`config.mk`:
```
export PLATFORM = ihp-sg13g2
export DESIGN_NAME = sync_fifo_param_flat
export DESIGN_NICKNAME = d
export VERILOG_FILES = /design/src/rtl/sync_fifo_param_if.sv /design/src/rtl/sync_fifo_param.sv /design/src/flat_wrapper.sv
export SDC_FILE = /design/constraint.sdc
export NUM_CORES = 1
export LEC_CHECK = 0
export BUFFER_PORTS_ARGS = -buffer_cell sg13g2_buf_4
export CAP_MARGIN = 20
export CORE_MARGIN = 20
export CORE_UTILIZATION = 30
export CTS_BUF_LIST = sg13g2_buf_16
export CTS_CLUSTER_DIAMETER = 30
export DETAILED_ROUTE_END_ITERATION = 10
export GPL_ROUTABILITY_DRIVEN = 0
export GPL_TIMING_DRIVEN = 0
export HOLD_SLACK_MARGIN = 0.1
export PLACE_DENSITY = 0.45
export SLEW_MARGIN = 20
export SYNTH_ARGS = -nofsm -noshare
export SYNTH_HDL_FRONTEND = slang
export SYNTH_SLANG_ARGS = --single-unit
export TNS_END_PERCENT = 10
```
`constraint.sdc`:
```
create_clock -name clk -period 2.25 [get_ports clk]
set_clock_uncertainty 0.2 [all_clocks]
set_input_delay 0.45 -clock clk [delete_from_list [all_inputs] [get_ports clk]]
set_output_delay 0.45 -clock clk [all_outputs]
set_load 0.01 [all_outputs]
```
`src/rtl/sync_fifo_param_if.sv`:
```
// Handshake and status bundle for sync_fifo_param.
// The FIFO takes the slave side; the producer/consumer takes the master side.
interface sync_fifo_param_if #(
   parameter int DATA_W = 8,
   parameter int DEPTH  = 16
);
   localparam int CW = $clog2(DEPTH) + 1;

   logic              wr_en;
   logic              rd_en;
   logic              flush;
   logic [DATA_W-1:0] buf_in;
   logic [DATA_W-1:0] buf_out;
   logic              buf_empty;
   logic              buf_full;
   logic              almost_full;
   logic              almost_empty;
   logic [CW-1:0]     fifo_counter;
   logic              overflow;
   logic              underflow;

   modport master (
      output wr_en, rd_en, flush, buf_in,
      input  buf_out, buf_empty, buf_full, almost_full, almost_empty,
             fifo_counter, overflow, underflow
   );

   modport slave (
      input  wr_en, rd_en, flush, buf_in,
      output buf_out, buf_empty, buf_full, almost_full, almost_empty,
             fifo_counter, overflow, underflow
   );
endinterface

```
`src/rtl/sync_fifo_param.sv`:
```
// Single-clock FIFO with registered status flags, sticky over/underflow
// and a choice of registered-read or first-word-fall-through output.
module sync_fifo_param #(
   parameter int DATA_W   = 8,
   parameter int DEPTH    = 16,
   parameter int AF_LEVEL = DEPTH - 2,
   parameter int AE_LEVEL = 2,
   parameter int FWFT     = 0
) (
   input  logic             clk,
   input  logic             rst_n,
   sync_fifo_param_if.slave bus
);
   localparam int AW = $clog2(DEPTH);
   localparam int CW = AW + 1;
   localparam logic [CW-1:0] FULL_CNT = CW'(DEPTH);
   localparam logic [CW-1:0] AF_CNT   = CW'(AF_LEVEL);
   localparam logic [CW-1:0] AE_CNT   = CW'(AE_LEVEL);

   logic [DATA_W-1:0] mem [DEPTH];
   logic [AW-1:0]     wr_ptr, rd_ptr;
   logic [CW-1:0]     count_q, count_nxt;
   logic              empty_q, full_q, af_q, ae_q, ovf_q, unf_q;
   logic              wr_ok, rd_ok;

   // A full FIFO still accepts a write when the same edge frees a slot.
   always_comb begin
      rd_ok     = bus.rd_en && !empty_q;
      wr_ok     = bus.wr_en && (!full_q || bus.rd_en);
      count_nxt = count_q;
      if (bus.flush)
         count_nxt = '0;
      else if (wr_ok && !rd_ok)
         count_nxt = count_q + 1'b1;
      else if (rd_ok && !wr_ok)
         count_nxt = count_q - 1'b1;
   end

   // NOTE: non-blocking assignments keep every register sampling pre-edge values.
   always_ff @(posedge clk or negedge rst_n) begin
      if (!rst_n) begin
         wr_ptr  <= '0;
         rd_ptr  <= '0;
         count_q <= '0;
         empty_q <= 1'b1;
         full_q  <= 1'b0;
         af_q    <= 1'b0;
         ae_q    <= 1'b1;
         ovf_q   <= 1'b0;
         unf_q   <= 1'b0;
      end else begin
         count_q <= count_nxt;
         empty_q <= (count_nxt == '0);
         full_q  <= (count_nxt == FULL_CNT);
         af_q    <= (count_nxt >= AF_CNT);
         ae_q    <= (count_nxt <= AE_CNT);
         if (bus.flush) begin
            wr_ptr <= '0;
            rd_ptr <= '0;
            ovf_q  <= 1'b0;
            unf_q  <= 1'b0;
         end else begin
            if (wr_ok)                wr_ptr <= wr_ptr + 1'b1;
            if (rd_ok)                rd_ptr <= rd_ptr + 1'b1;
            if (bus.wr_en && !wr_ok)  ovf_q  <= 1'b1;
            if (bus.rd_en && !rd_ok)  unf_q  <= 1'b1;
         end
      end
   end

   // NOTE: storage has no reset; occupancy and pointers alone define validity.
   always_ff @(posedge clk) begin
      if (wr_ok && !bus.flush)
         mem[wr_ptr] <= bus.buf_in;
   end

   generate
      if (FWFT == 0) begin : g_reg_read
         logic [DATA_W-1:0] rdata_q;
         always_ff @(posedge clk or negedge rst_n) begin
            if (!rst_n)
               rdata_q <= '0;
            else if (bus.flush)
               rdata_q <= '0;
            else if (rd_ok)
               rdata_q <= mem[rd_ptr];
         end
         assign bus.buf_out = rdata_q;
      end else begin : g_fwft
         // Forced to zero while empty so the output never shows stale or unset storage.
         assign bus.buf_out = empty_q ? '0 : mem[rd_ptr];
      end
   endgenerate

   assign bus.buf_empty    = empty_q;
   assign bus.buf_full     = full_q;
   assign bus.almost_full  = af_q;
   assign bus.almost_empty = ae_q;
   assign bus.fifo_counter = count_q;
   assign bus.overflow     = ovf_q;
   assign bus.underflow    = unf_q;
endmodule

```
`src/flat_wrapper.sv`:
```
// flat-port wrapper written by rule: the top's interface ports become plain ports
module sync_fifo_param_flat 
#(
   parameter int DATA_W   = 8,
   parameter int DEPTH    = 16,
   parameter int AF_LEVEL = DEPTH - 2,
   parameter int AE_LEVEL = 2,
   parameter int FWFT     = 0
)
  (clk, rst_n, bus_wr_en, bus_rd_en, bus_flush, bus_buf_in, bus_buf_out, bus_buf_empty, bus_buf_full, bus_almost_full, bus_almost_empty, bus_fifo_counter, bus_overflow, bus_underflow);
  sync_fifo_param_if #(.DATA_W(DATA_W), .DEPTH(DEPTH)) bus_i ();
  input  logic clk;
  input  logic rst_n;
  input wire logic [$bits(bus_i.wr_en)-1:0] bus_wr_en;
  input wire logic [$bits(bus_i.rd_en)-1:0] bus_rd_en;
  input wire logic [$bits(bus_i.flush)-1:0] bus_flush;
  input wire logic [$bits(bus_i.buf_in)-1:0] bus_buf_in;
  output wire logic [$bits(bus_i.buf_out)-1:0] bus_buf_out;
  output wire logic [$bits(bus_i.buf_empty)-1:0] bus_buf_empty;
  output wire logic [$bits(bus_i.buf_full)-1:0] bus_buf_full;
  output wire logic [$bits(bus_i.almost_full)-1:0] bus_almost_full;
  output wire logic [$bits(bus_i.almost_empty)-1:0] bus_almost_empty;
  output wire logic [$bits(bus_i.fifo_counter)-1:0] bus_fifo_counter;
  output wire logic [$bits(bus_i.overflow)-1:0] bus_overflow;
  output wire logic [$bits(bus_i.underflow)-1:0] bus_underflow;
  assign bus_i.wr_en = bus_wr_en;
  assign bus_i.rd_en = bus_rd_en;
  assign bus_i.flush = bus_flush;
  assign bus_i.buf_in = bus_buf_in;
  assign bus_buf_out = bus_i.buf_out;
  assign bus_buf_empty = bus_i.buf_empty;
  assign bus_buf_full = bus_i.buf_full;
  assign bus_almost_full = bus_i.almost_full;
  assign bus_almost_empty = bus_i.almost_empty;
  assign bus_fifo_counter = bus_i.fifo_counter;
  assign bus_overflow = bus_i.overflow;
  assign bus_underflow = bus_i.underflow;
  sync_fifo_param #(.DATA_W(DATA_W), .DEPTH(DEPTH), .AF_LEVEL(AF_LEVEL), .AE_LEVEL(AE_LEVEL), .FWFT(FWFT)) u_core (.clk(clk), .rst_n(rst_n), .bus(bus_i));
endmodule
```
* Word-level counts from Yosys, hierarchy flattened
Memory sizes are Yosys's and may differ from the RTL's.
Cells that the tools add are included.
** Word-level totals
- Memories kept :: 1
- Register bits :: 27
- Input port bits :: 13
- Memory bits (writable) :: 128
- Word-level logic and storage cells :: 51
** Operators by class
- Equality and inequality tests :: 1
- Reduce and logical (&&, ||, !) cells :: 18
- $lt $le $gt $ge :: 2
- Add/subtract/negate cells :: 4
- Multiplexer cells :: 15
** Memories
- u_core.mem :: depth 16, bits a word 8, read ports 1, clocked after memory_dff 0, wr ports 1, RTL line sync_fifo_param.sv:20 : logic [DATA_W-1:0] mem [DEPTH];
** Operators with widths (count)
- 2-to-1 mux 4 bit :: 4
- 2-to-1 mux 8 bit :: 2
- 2-to-1 mux 5 bit :: 3
- adder 4 x 1 -> 4 bit, second input constant :: 2
- nonzero test 2 bit :: 4
- logical AND 1 bit :: 7
- 2-to-1 mux 1 bit :: 6
- adder 5 x 1 -> 5 bit, second input constant :: 1
- == test 5 bit, second input constant :: 1
- >= comparator 5 x 4 -> 1 bit, second input constant :: 1
- <= comparator 5 x 2 -> 1 bit, second input constant :: 1
- zero test 1 bit :: 5
- zero test 5 bit :: 1
- subtractor 5 x 1 -> 5 bit, second input constant :: 1
- logical OR 1 bit :: 1

* Longest topological paths before layout
Gate-level depths: netlist (run 1).
- Depth in word-level cells :: 9
- Depth in mapped cells :: 8
- Depth with buffers taken out :: 6

* Worst setup path after synthesis (run 1)
No wires, ideal clock.
- Path type :: input to register
- From :: input bus_wr_en
- To :: register u_core.af_q, in the netlist u_core.bus.almost_full
- Path buffers :: 2
- Setup slack :: 718 ps
- Stages on the path :: 8
- Data arrival time :: 1213 ps
- Data required time :: 1931 ps
- Cell sequence :: buf_8 > nand3b_1 > buf_4 > nor4_2 > mux2_1 > nor2_2 > inv_1 > a21o_1
** Between the ends
- Word-level cells in the longest chain between the ends :: 7
** Ends and longest elaborated chain
- from (decl) :: RTL line flat_wrapper.sv:14 : input wire logic [$bits(bus_i.wr_en)-1:0] bus_wr_en;
- logical AND 1 bit (*) :: RTL line sync_fifo_param.sv:29 : wr_ok = bus.wr_en && (!full_q || bus.rd_en);
- zero test 1 bit :: RTL line sync_fifo_param.sv:35 : else if (rd_ok && !wr_ok)
- logical AND 1 bit :: RTL line sync_fifo_param.sv:35
- 2-to-1 mux 5 bit :: RTL line sync_fifo_param.sv:35
- 2-to-1 mux 5 bit (*) :: RTL line sync_fifo_param.sv:33 : else if (wr_ok && !rd_ok)
- 2-to-1 mux 5 bit (*) :: RTL line sync_fifo_param.sv:31 : if (bus.flush)
- via u_core.count_nxt[4] :: RTL line sync_fifo_param.sv:22 : logic [CW-1:0] count_q, count_nxt;
- >= comparator 5 x 4 -> 1 bit (*) :: RTL line sync_fifo_param.sv:55 : af_q <= (count_nxt >= AF_CNT);
- to (signal assigned) :: RTL line sync_fifo_param.sv:55
- to (decl) :: RTL line sync_fifo_param.sv:23 : logic empty_q, full_q, af_q, ae_q, ovf_q, unf_q;
Mark *: on every way through the listed nets, which the timed path passes. The rest lies on a longest branch.
A chain may end at the register's enable or synchronous reset.

* Worst setup path in the final report (run 1)
- From :: register u_core.rd_ptr[2]
- To :: register u_core.g_reg_read.rdata_q[7], in the netlist u_core.bus.buf_out[7]
** Between the ends
- Word-level cells in the longest chain between the ends :: 3
** Ends and longest elaborated chain
- from (decl) :: RTL line sync_fifo_param.sv:21 : logic [AW-1:0] wr_ptr, rd_ptr;
- from (signal assigned) :: RTL line sync_fifo_param.sv:64 : if (rd_ok) rd_ptr <= rd_ptr + 1'b1;
- memory read (16 x 8 bit)
- 2-to-1 mux 8 bit :: RTL line sync_fifo_param.sv:85 : else if (rd_ok)
- 2-to-1 mux 8 bit :: RTL line sync_fifo_param.sv:83 : else if (bus.flush)
- to (signal assigned) :: RTL line sync_fifo_param.sv:86 : rdata_q <= mem[rd_ptr];
- to (decl) :: RTL line sync_fifo_param.sv:79 : logic [DATA_W-1:0] rdata_q;
No other way between the ends. The select of a mux whose other input is x is not followed.

==> metrics, run 1 <==
Metal4 Use GR=0.0627%; routed vias=4585; Post-Place Cells=708; Reg clk slew, reported paths=0.02 ns; outcome=finished with violations; maximum VDD drop=4.38 mV; Syn Std Cell Area=0.0134 mm2; area leader, netlist=dfrbpq_1; CTS root buffer=buf_16; Core ar.=0.0438 mm2; sequential fraction of the synthesis area=56.8%; Tot GR Track Use=5.82%; most frequent cells in the layout=dfrbpq_1 (155), mux2_1 (130), tiehi (128); Critical Path AT=1.91 ns; largest net degree at the start of global routing=17; detailed placement HPWL=19900 um; Finished Layout Cells=764; Synth Instances=535; initial antenna violation count=0; crit path kind=reg2reg; die width=251 um; Final nets=774; Cell Pwr Density=551 mW/mm2; share of post-route cells with drive strength above 1=14.4%; Setup Buffers After CTS=0; clock sink total=155; max cap viols=0; Top Usage Layer GRT=Metal2; Setup crit end kind=flop; final instance area=0.0171 mm2; Port Buf Inserts=20; commonest non-fill, non-tap cell in the layout=dfrbpq_1; #FFs+latches synth=155; final setup fails=0; Congestion Overflow GR=0; Leakage=1810 nW; worst-path fanout max=8; ANT nets after route=0; Residual DRC=0; htree depth=5; Synth top area share=56.8%; die area=0.0630 mm2; Max Buffers Root-to-Sink=3; Yosys cell types=36; drt via density=6.00; HP Class=reg2reg; Worst Path Required=2.21 ns; area grow syn2layout=27.6%; RSZ-0062 raised after global routing=no; IO Pins=32; WL per Instance=34.6 um; crit start category=flop; Hold Vio Cnt, Final=0; starting density of the core=30.5%; Metal2 Track Usage GR=13.1%; Worst slew margin=79.6%; failing checks=max-fanout violations; top post-synthesis cells by area=dfrbpq_1 (57%), mux2_1 (18%), mux4_1 (9.1%); CTS tree=done; Tapcells=0; global-route wire length before repair=40000 um; placed standard-cell area=0.0148 mm2; Cell Rows=55; setup TNS=0 ns; Tcrit/Tclk final=86.8%; Metal3 global-route usage=10.3%; TritonCTS buffer count=49; max-fanout violation count=1; Die H=251 um; Total Wirelength=26400 um; vias in the first global route=5179; Syn Area/Cell=25.0 um2; diode count=0; Max Clk Rate=512 MHz; Pre-antenna DRT Iters=4; DR iter-0 viols=152; Slew @ Worst Pin=0.510 ns; Final Max Tran Viols=0; Clk Latency, worst-skew pair=0.29 ns; power consumption=9.40 mW; shortest period the worst path allows=1.95 ns; Synth Warn #=1
[layout make-up]
| class | instances | area (um2) |
|---|---|---|
| inverter | 11 | 59.9 |
| timing repair buffer | 48 | 513 |
| buffer | 61 | 671 |
| tie | 128 | 929 |
| clock inverter | 5 | 27.2 |
| clock buffer | 49 | 2220 |
| sequential | 155 | 7590 |
| fill | 2586 | 26800 |
| multi-input combinational | 307 | 5040 |
[metrics by stage]
| step | utilization (%) | hold slack [ns] | setup slack [ns] |
|---|---|---|---|
| 6_report | 38.9 | 0.107 | 0.297 |
| 5_1_grt | 38.9 | 0.124 | 0.0764 |
| 4_1_cts | 38.9 | 0.114 | 0.0347 |
| 3_5_place_dp | 33.7 | 0.0836 | 0.0443 |
| 3_3_place_gp | 33.3 | 0.0784 | 0.520 |
| 2_1_floorplan | - | 0.0869 | 0.718 |
[worst paths after layout]
check	slack (ns)	start	end	cells after the start
setup / recovery	0.30	u_core.rd_ptr[2]	u_core.bus.buf_out[7]	8
hold / removal	0.11	u_core.bus.buf_out[4]	u_core.bus.buf_out[4]	2
setup reg to reg	0.30	u_core.rd_ptr[2]	u_core.bus.buf_out[7]	8
hold reg to reg	0.11	u_core.bus.buf_out[4]	u_core.bus.buf_out[4]	2
max in group asynchronous	0.85	rst_n	u_core.bus.buf_out[1]	4
min in group asynchronous	0.37	rst_n	u_core.bus.fifo_counter[3]	2
[cell usage after synthesis (all sizes together)]
cell type	instances
o21ai	4
nor3	3
inv	11
buf	61
dfrbpq	155
nand4	6
xnor2	2
tiehi	1
and3	4
nand3	5
a21o	2
xor2	6
nand2b	9
nor2b	4
nor4	3
a21oi	24
a22oi	16
or2	1
mux4	32
nand2	7
or4	1
and4	2
and2	4
a221oi	1
nor2	33
mux2	131
nand3b	5
or3	2
[sequential cells by signal, summed over array words and instances, names as in the netlist]
register and cells:
u_core.bus.almost_empty 1, u_core.bus.almost_full 1, u_core.bus.buf_empty 1, u_core.bus.buf_full 1
u_core.bus.buf_out 8, u_core.bus.fifo_counter 5, u_core.bus.overflow 1, u_core.bus.underflow 1
u_core.mem 128, u_core.rd_ptr 4, u_core.wr_ptr 4
[kinds of logic after synthesis]
family / count (synthesis) / share of synthesized area, %
AOI/OAI and AO/OA: 47 / 3.50
and+or+nand+nor: 89 / 6.39
DFF: 155 / 56.8
other: 1 / 0.0543
muxes: 163 / 26.9
buffers and inverters: 72 / 5.47
xor gates and xnor gates: 8 / 0.869
[layer usage]
metal / up-vias / wire [um]
Metal5: - / 0
Metal2: 2150 / 13300
Metal4: 0 / 139
Metal3: 23 / 13000
Metal1: 2412 / -
[critical path, stage by stage (launching register included)]
cell and delay, ns:
dfrbpq_1 0.17, buf_4 0.14, buf_4 0.14, buf_1 0.40, mux4_1 0.37, a22oi_1 0.13
a21oi_1 0.15, a21oi_1 0.09, nor2_1 0.04
[timing repair]
action	CTS	global route
endpoints found under the hold margin	2	0
setup endpoints to repair	0	6
hold buffers	2	0
gates resized for setup	0	1
[power by group]
group | switching (mW) | internal, mW | total (mW)
sequential | 0.108 | 4.14 | 4.25
clock | 1.12 | 3.16 | 4.28
combinational | 0.405 | 0.462 | 0.867
total | 1.64 | 7.76 | 9.40
No activity file was read; power rests on OpenSTA's default activity.
==> run 2: changes to the inputs <==
Settings changed: CELL_PAD_IN_SITES_DETAIL_PLACEMENT set to 1, CELL_PAD_IN_SITES_GLOBAL_PLACEMENT set to 1, CTS_BUF_LIST sg13g2_buf_16 to sg13g2_buf_4 sg13g2_buf_8, PLACE_DENSITY 0.45 to 0.5.
Clock period 2.25 ns to 1.9 ns, I/O delays scaled along.
==> metrics, run 2 (synthesis gave the netlist of run 1 again) <==
outcome=finished with violations; failing checks=max-fanout violations; shortest period the worst path allows=1.80 ns; DR WL Metal4=164 um (+18%); ANT nets after route=0 (unchanged); Max stage delay cell, worst path=dlygate4sd3_1; Finished Layout Cells=765 (+0.13%); Max Clk Rate=556 MHz; final instance area=0.0161 mm2 (-5.9%); area grow syn2layout=20.1%; crit start category=primary input; number of flip-flops in the largest register=128 (unchanged); maximum VDD drop=12.3 mV (+180%); clock sink total=155 (unchanged); Critical Path AT=1.79 ns (-0.12 ns); Pre-antenna DRT Iters=4 (unchanged); die area=0.0630 mm2 (unchanged); diode count=0 (unchanged); most frequent cells in the layout=dfrbpq_1 (155), mux2_1 (130), tiehi (128); Reg power frac=55.9% (+11 points); drt via density=5.94 (-1.1%); Setup Buffers After CTS=0 (unchanged); Port Buf Inserts=20 (unchanged); initial antenna violation count=0 (unchanged); Cell Rows=55 (unchanged); TritonCTS buffer count=49 (unchanged); largest net degree at the start of global routing=17 (unchanged); Tot GR Track Use=6.18% (+0.36 points); WL Metal2=14400 um (+8.2%); setup TNS=0 ns (unchanged); worst-path fanout max=8 (unchanged); Die H=251 um (unchanged); Internal=7.34 mW (-5.3%); htree depth=5 (unchanged); Final nets=775 (+0.13%); Worst slew margin=81.0% (+1.3 points); sw frac=18.3% (+0.83 points); Hold Vio Cnt, Final=0 (unchanged); Combinational Power Share=11.7% (+2.5 points); Congestion Overflow GR=0 (unchanged); detailed placement HPWL=21400 um (+7.4%); Tapcells=0 (unchanged); IO Pins=32 (unchanged); placed standard-cell area=0.0148 mm2 (unchanged); HP Class=reg2reg; global-route wire length before repair=42200 um (+5.5%); final setup fails=0 (unchanged); clock share of power=32.4% (-13 points); vias in the first global route=5322 (+2.8%); fin util=36.6% (-2.3 points); Leakage=1780 nW (-1.5%); Routed Metal3 length=13500 um (+4.3%); max cap viols=0 (unchanged); RSZ-0062 raised after global routing=no; Total Wirelength=28100 um (+6.3%); Setup crit end kind=flop; Reg clk slew, reported paths=0.03 ns (about the same); Final Max Tran Viols=0 (unchanged); CTS root buffer=buf_8; routed vias=4541 (-0.96%); commonest non-fill, non-tap cell in the layout=dfrbpq_1; Worst Path Required=1.89 ns (-0.32 ns); Max Buffers Root-to-Sink=3 (unchanged); Tcrit/Tclk final=94.7%; switching power=1.64 mW (+0.17%); starting density of the core=30.5% (unchanged); Slew @ Worst Pin=0.477 ns (-0.0335 ns); crit path cell chain=dlygate4sd3_1 > buf_8 > nand2_1 > buf_4 > buf_2 > and4_1 > o21ai_1 > a221oi_1 > a21o_1; DR iter-0 viols=145 (-4.6%); Clk Latency, worst-skew pair=0.31 ns (+0.02 ns); max incr delay on CP=0.39 ns (about the same); die width=251 um (unchanged); share of post-route cells with drive strength above 1=15.4% (+1.0 points); WL per Instance=36.8 um (+6.2%); max-fanout violation count=1 (unchanged); CTS tree=done; crit path kind=in2reg; Core ar.=0.0438 mm2 (unchanged); Top reg by flops=u_core.mem; Post-Place Cells=708 (unchanged); Cell Pwr Density=560 mW/mm2 (+1.6%); Residual DRC=0 (unchanged)
[run 2: changes by cell type in the layout (fill, tap and decap cells not counted), sizes merged]
cell / delta
dlygate4sd3: +1
[run 2: cell type report]
type / count / area (um2)
clock inverters: 5 / 27.2
multi-input cells: 307 / 5040
fillers: 2868 / 27800
inverters: 11 / 59.9
flip-flops and latches: 155 / 7590
clock buffers: 49 / 1160
plain buffers: 61 / 671
tie cells: 128 / 929
repair buffers: 49 / 573
[run 2: layer usage]
metal / global-route usage, % / share of wire [%] / up-vias
Metal1: - / - / 2401
Metal2: 14.2 / 51 / 2120
Metal3: 10.8 / 48 / 20
Metal4: 0 / 0.58 / 0
Metal5: 0 / 0 / -
[run 2: metrics by stage]
| stage | setup slack (ns) | power (mW) | hold slack [ns] |
|---|---|---|---|
| 4_1_cts | 0.000657 | 9.06 | 0.102 |
| 2_1_floorplan | 0.438 | 5.70 | 0.0869 |
| 5_1_grt | 0.00542 | 9.35 | 0.109 |
| 6_report | 0.101 | 8.99 | 0.102 |
| 3_5_place_dp | -0.404 | 6.12 | 0.0817 |
| 3_3_place_gp | 0.180 | 6.05 | 0.0772 |
[run 2: what timing repair did]
item                       in CTS  in global routing
gates cloned                    0                  0
hold endpoints to repair        3                  0
gates resized for setup         8                  6
setup endpoints to repair       9                  7
hold buffers                    3                  0
[run 2: final timing paths]
kind                                      startpoint  slack [ns]  cells past startpoint                endpoint
worst max-delay path                       bus_rd_en        0.10                      9  u_core.bus.almost_full
worst min-delay path            u_core.bus.underflow        0.10                      2    u_core.bus.underflow
max in group asynchronous                      rst_n        0.39                      4  u_core.bus.almost_full
worst min register to register  u_core.bus.underflow        0.10                      2    u_core.bus.underflow
min in group asynchronous                      rst_n        0.44                      2        u_core.rd_ptr[3]
worst max register to register      u_core.rd_ptr[2]        0.16                      8   u_core.bus.buf_out[6]
[run 2: power by group through the flow]
stage               clock [mW]  sequential (mW)  combinational, mW
finish                    2.91             5.03               1.05
global route              3.12             5.06               1.18
CTS                       2.96             5.03               1.07
global placement             0             5.06              0.992
detailed placement           0             5.07               1.05
floorplan                    0             5.02              0.679
[run 2: worst max-delay path: cells and delay by family]
| kind | cells | cell delay [ns] |
|---|---|---|
| AOI/OAI and AO/OA | 3 | 0.40 |
| buffers and inverters | 4 | 0.74 |
| and+or+nand+nor | 2 | 0.26 |
==> run 3: changes to the inputs <==
Settings changed: CELL_PAD_IN_SITES_DETAIL_PLACEMENT 1 to 0.
==> metrics, run 3 (synthesis gave the netlist of run 1 again) <==
outcome=finished with violations; failing checks=max-fanout violations; Total Wirelength=27800 um (-1.2%); Cell Rows=55 (unchanged); hold depth=2 (unchanged); die area=0.0630 mm2 (unchanged); Place WS=-0.383 ns (+0.0208 ns); Setup WS post-layout=0.119 ns (+0.0179 ns); max-fanout violation count=1 (unchanged); Setup crit end kind=flop; Top reg by flops=u_core.mem; Final Max Tran Viols=0 (unchanged); largest net degree at the start of global routing=17 (unchanged); Pre-antenna DRT Iters=4 (unchanged); WL per Instance=36.2 um (-1.4%); worst-path fanout max=8 (unchanged); Cell Pwr Density=559 mW/mm2 (-0.11%); Tot GR Track Use=6.08% (-0.098 points); CTS tree=done; Max Buffers Root-to-Sink=3 (unchanged); most frequent cells in the layout=dfrbpq_1 (155), mux2_1 (130), tiehi (128); Congestion Overflow GR=0 (unchanged); max cap viols=0 (unchanged); area grow syn2layout=20.2%; Clk Latency, worst-skew pair=0.31 ns (about the same); share of post-route cells with drive strength above 1=15.4% (-0.040 points); vias in the first global route=5207 (-2.2%); Worst Path Required=1.88 ns (about the same); Leakage=1830 nW (+2.8%); commonest non-fill, non-tap cell in the layout=dfrbpq_1; Reg clk slew, reported paths=0.03 ns (about the same); ANT nets after route=0 (unchanged); Worst slew margin=80.6% (-0.39 points); TritonCTS buffer count=49 (unchanged); crit path cell chain=buf_4 > buf_4 > buf_2 > mux4_1 > a22oi_1 > a21oi_1 > a21oi_1 > nor2_1; Port Buf Inserts=20 (unchanged); Critical Path AT=1.76 ns (-0.03 ns); CTS root buffer=buf_8; Residual DRC=0 (unchanged); maximum VDD drop=5.76 mV (-53%); Crit path depth=8 (-1); power consumption=8.99 mW (about the same); clock sink total=155 (unchanged); Final nets=777 (+0.26%); die width=251 um (unchanged); final setup fails=0 (unchanged); crit-path leading delay family=buffers and inverters; htree depth=5 (unchanged); Max Clk Rate=562 MHz (+1.0%); Hold Vio Cnt, Final=0 (unchanged); Tcrit/Tclk final=93.7% (-0.94 points); routed vias=4553 (+0.26%); shortest period the worst path allows=1.78 ns (-0.0179 ns); max incr delay on CP=0.30 ns (-0.09 ns); starting density of the core=30.5% (unchanged); Slew @ Worst Pin=0.487 ns (+0.00976 ns); diode count=0 (unchanged); RSZ-0062 raised after global routing=no; WP buf/inv=3 (-1); crit start category=flop; detailed placement HPWL=20800 um (-2.8%); crit path kind=reg2reg; Max stage delay cell, worst path=mux4_1; IO Pins=32 (unchanged); HP Class=reg2reg; Tapcells=0 (unchanged); r2r worst-path depth=8 (unchanged); initial antenna violation count=0 (unchanged); DR iter-0 viols=172 (+19%); Die H=251 um (unchanged); Core ar.=0.0438 mm2 (unchanged); global-route wire length before repair=41400 um (-2.0%); number of flip-flops in the largest register=128 (unchanged); drt via density=5.94 (about the same)
run 3: cell count changes in the layout (fill, tap and decap cells not counted), sizes merged:
cell | previous run | this run
dlygate4sd3 | 3 | 5
run 3: area by class of cell:
class	instances	area, um2
Sequential cell	155	7590
Buffer	61	677
Inverter	11	59.9
Tie cell	128	929
Multi-Input combinational cell	307	5040
Clock inverter	5	27.2
Fill cell	2698	27700
Timing Repair Buffer	51	591
Clock buffer	49	1160
run 3: worst register-to-register path, stage by stage, from the launching register on:
cell and delay, ns:
dfrbpq_1 0.17, buf_4 0.13, buf_4 0.14, buf_2 0.23, mux4_1 0.31, a22oi_1 0.18
a21oi_1 0.16, a21oi_1 0.10, nor2_1 0.04
run 3: per-layer routing:
| metal | vias to the layer above | track usage, % | routed length (um) |
|---|---|---|---|
| Metal5 | - | 0 | 0 |
| Metal4 | 0 | 0 | 81 |
| Metal3 | 15 | 10.9 | 13700 |
| Metal2 | 2132 | 13.7 | 14000 |
| Metal1 | 2406 | - | - |
run 3: worst paths after layout:
| check | start | endpoint | slack (ns) |
|---|---|---|---|
| worst max-delay path | u_core.rd_ptr[2] | u_core.bus.buf_out[0] | 0.12 |
| worst min-delay path | u_core.bus.buf_out[4] | u_core.bus.buf_out[4] | 0.11 |
| worst max register to register | u_core.rd_ptr[2] | u_core.bus.buf_out[0] | 0.12 |
| worst min register to register | u_core.bus.buf_out[4] | u_core.bus.buf_out[4] | 0.11 |
| max in group asynchronous | rst_n | u_core.bus.buf_out[5] | 0.43 |
| min in group asynchronous | rst_n | u_core.rd_ptr[3] | 0.44 |
run 3: metrics by stage:
| step | util [%] | hold slack [ns] | instance area (um2) | setup TNS (ns) | std cells |
|---|---|---|---|---|---|
| final | 36.7 | 0.105 | 16100 | 0 | 767 |
| after global routing | 36.7 | 0.123 | 16100 | 0 | 767 |
| after CTS | 36.6 | 0.112 | 16100 | 0 | 767 |
| after detailed placement | 33.7 | 0.0843 | 14800 | -2.77 | 708 |
| after global placement | 33.3 | 0.0772 | 14600 | 0 | 682 |
| after floorplan | - | 0.0869 | 14300 | 0 | 662 |
run 3: power by group:
part / internal (mW) / switching [mW] / total (mW)
Clock: 1.89 / 1.03 / 2.92
Combinational: 0.560 / 0.485 / 1.05
Sequential: 4.89 / 0.128 / 5.02
Total: 7.35 / 1.64 / 8.99
run 3: what timing repair did:
item                       in CTS  in global routing
hold buffers                    5                  0
hold endpoints to repair        4                  0
setup endpoints to repair       9                  8
resized for setup               7                  6
gates cloned                    0                  0
setup buffers                   0                  0
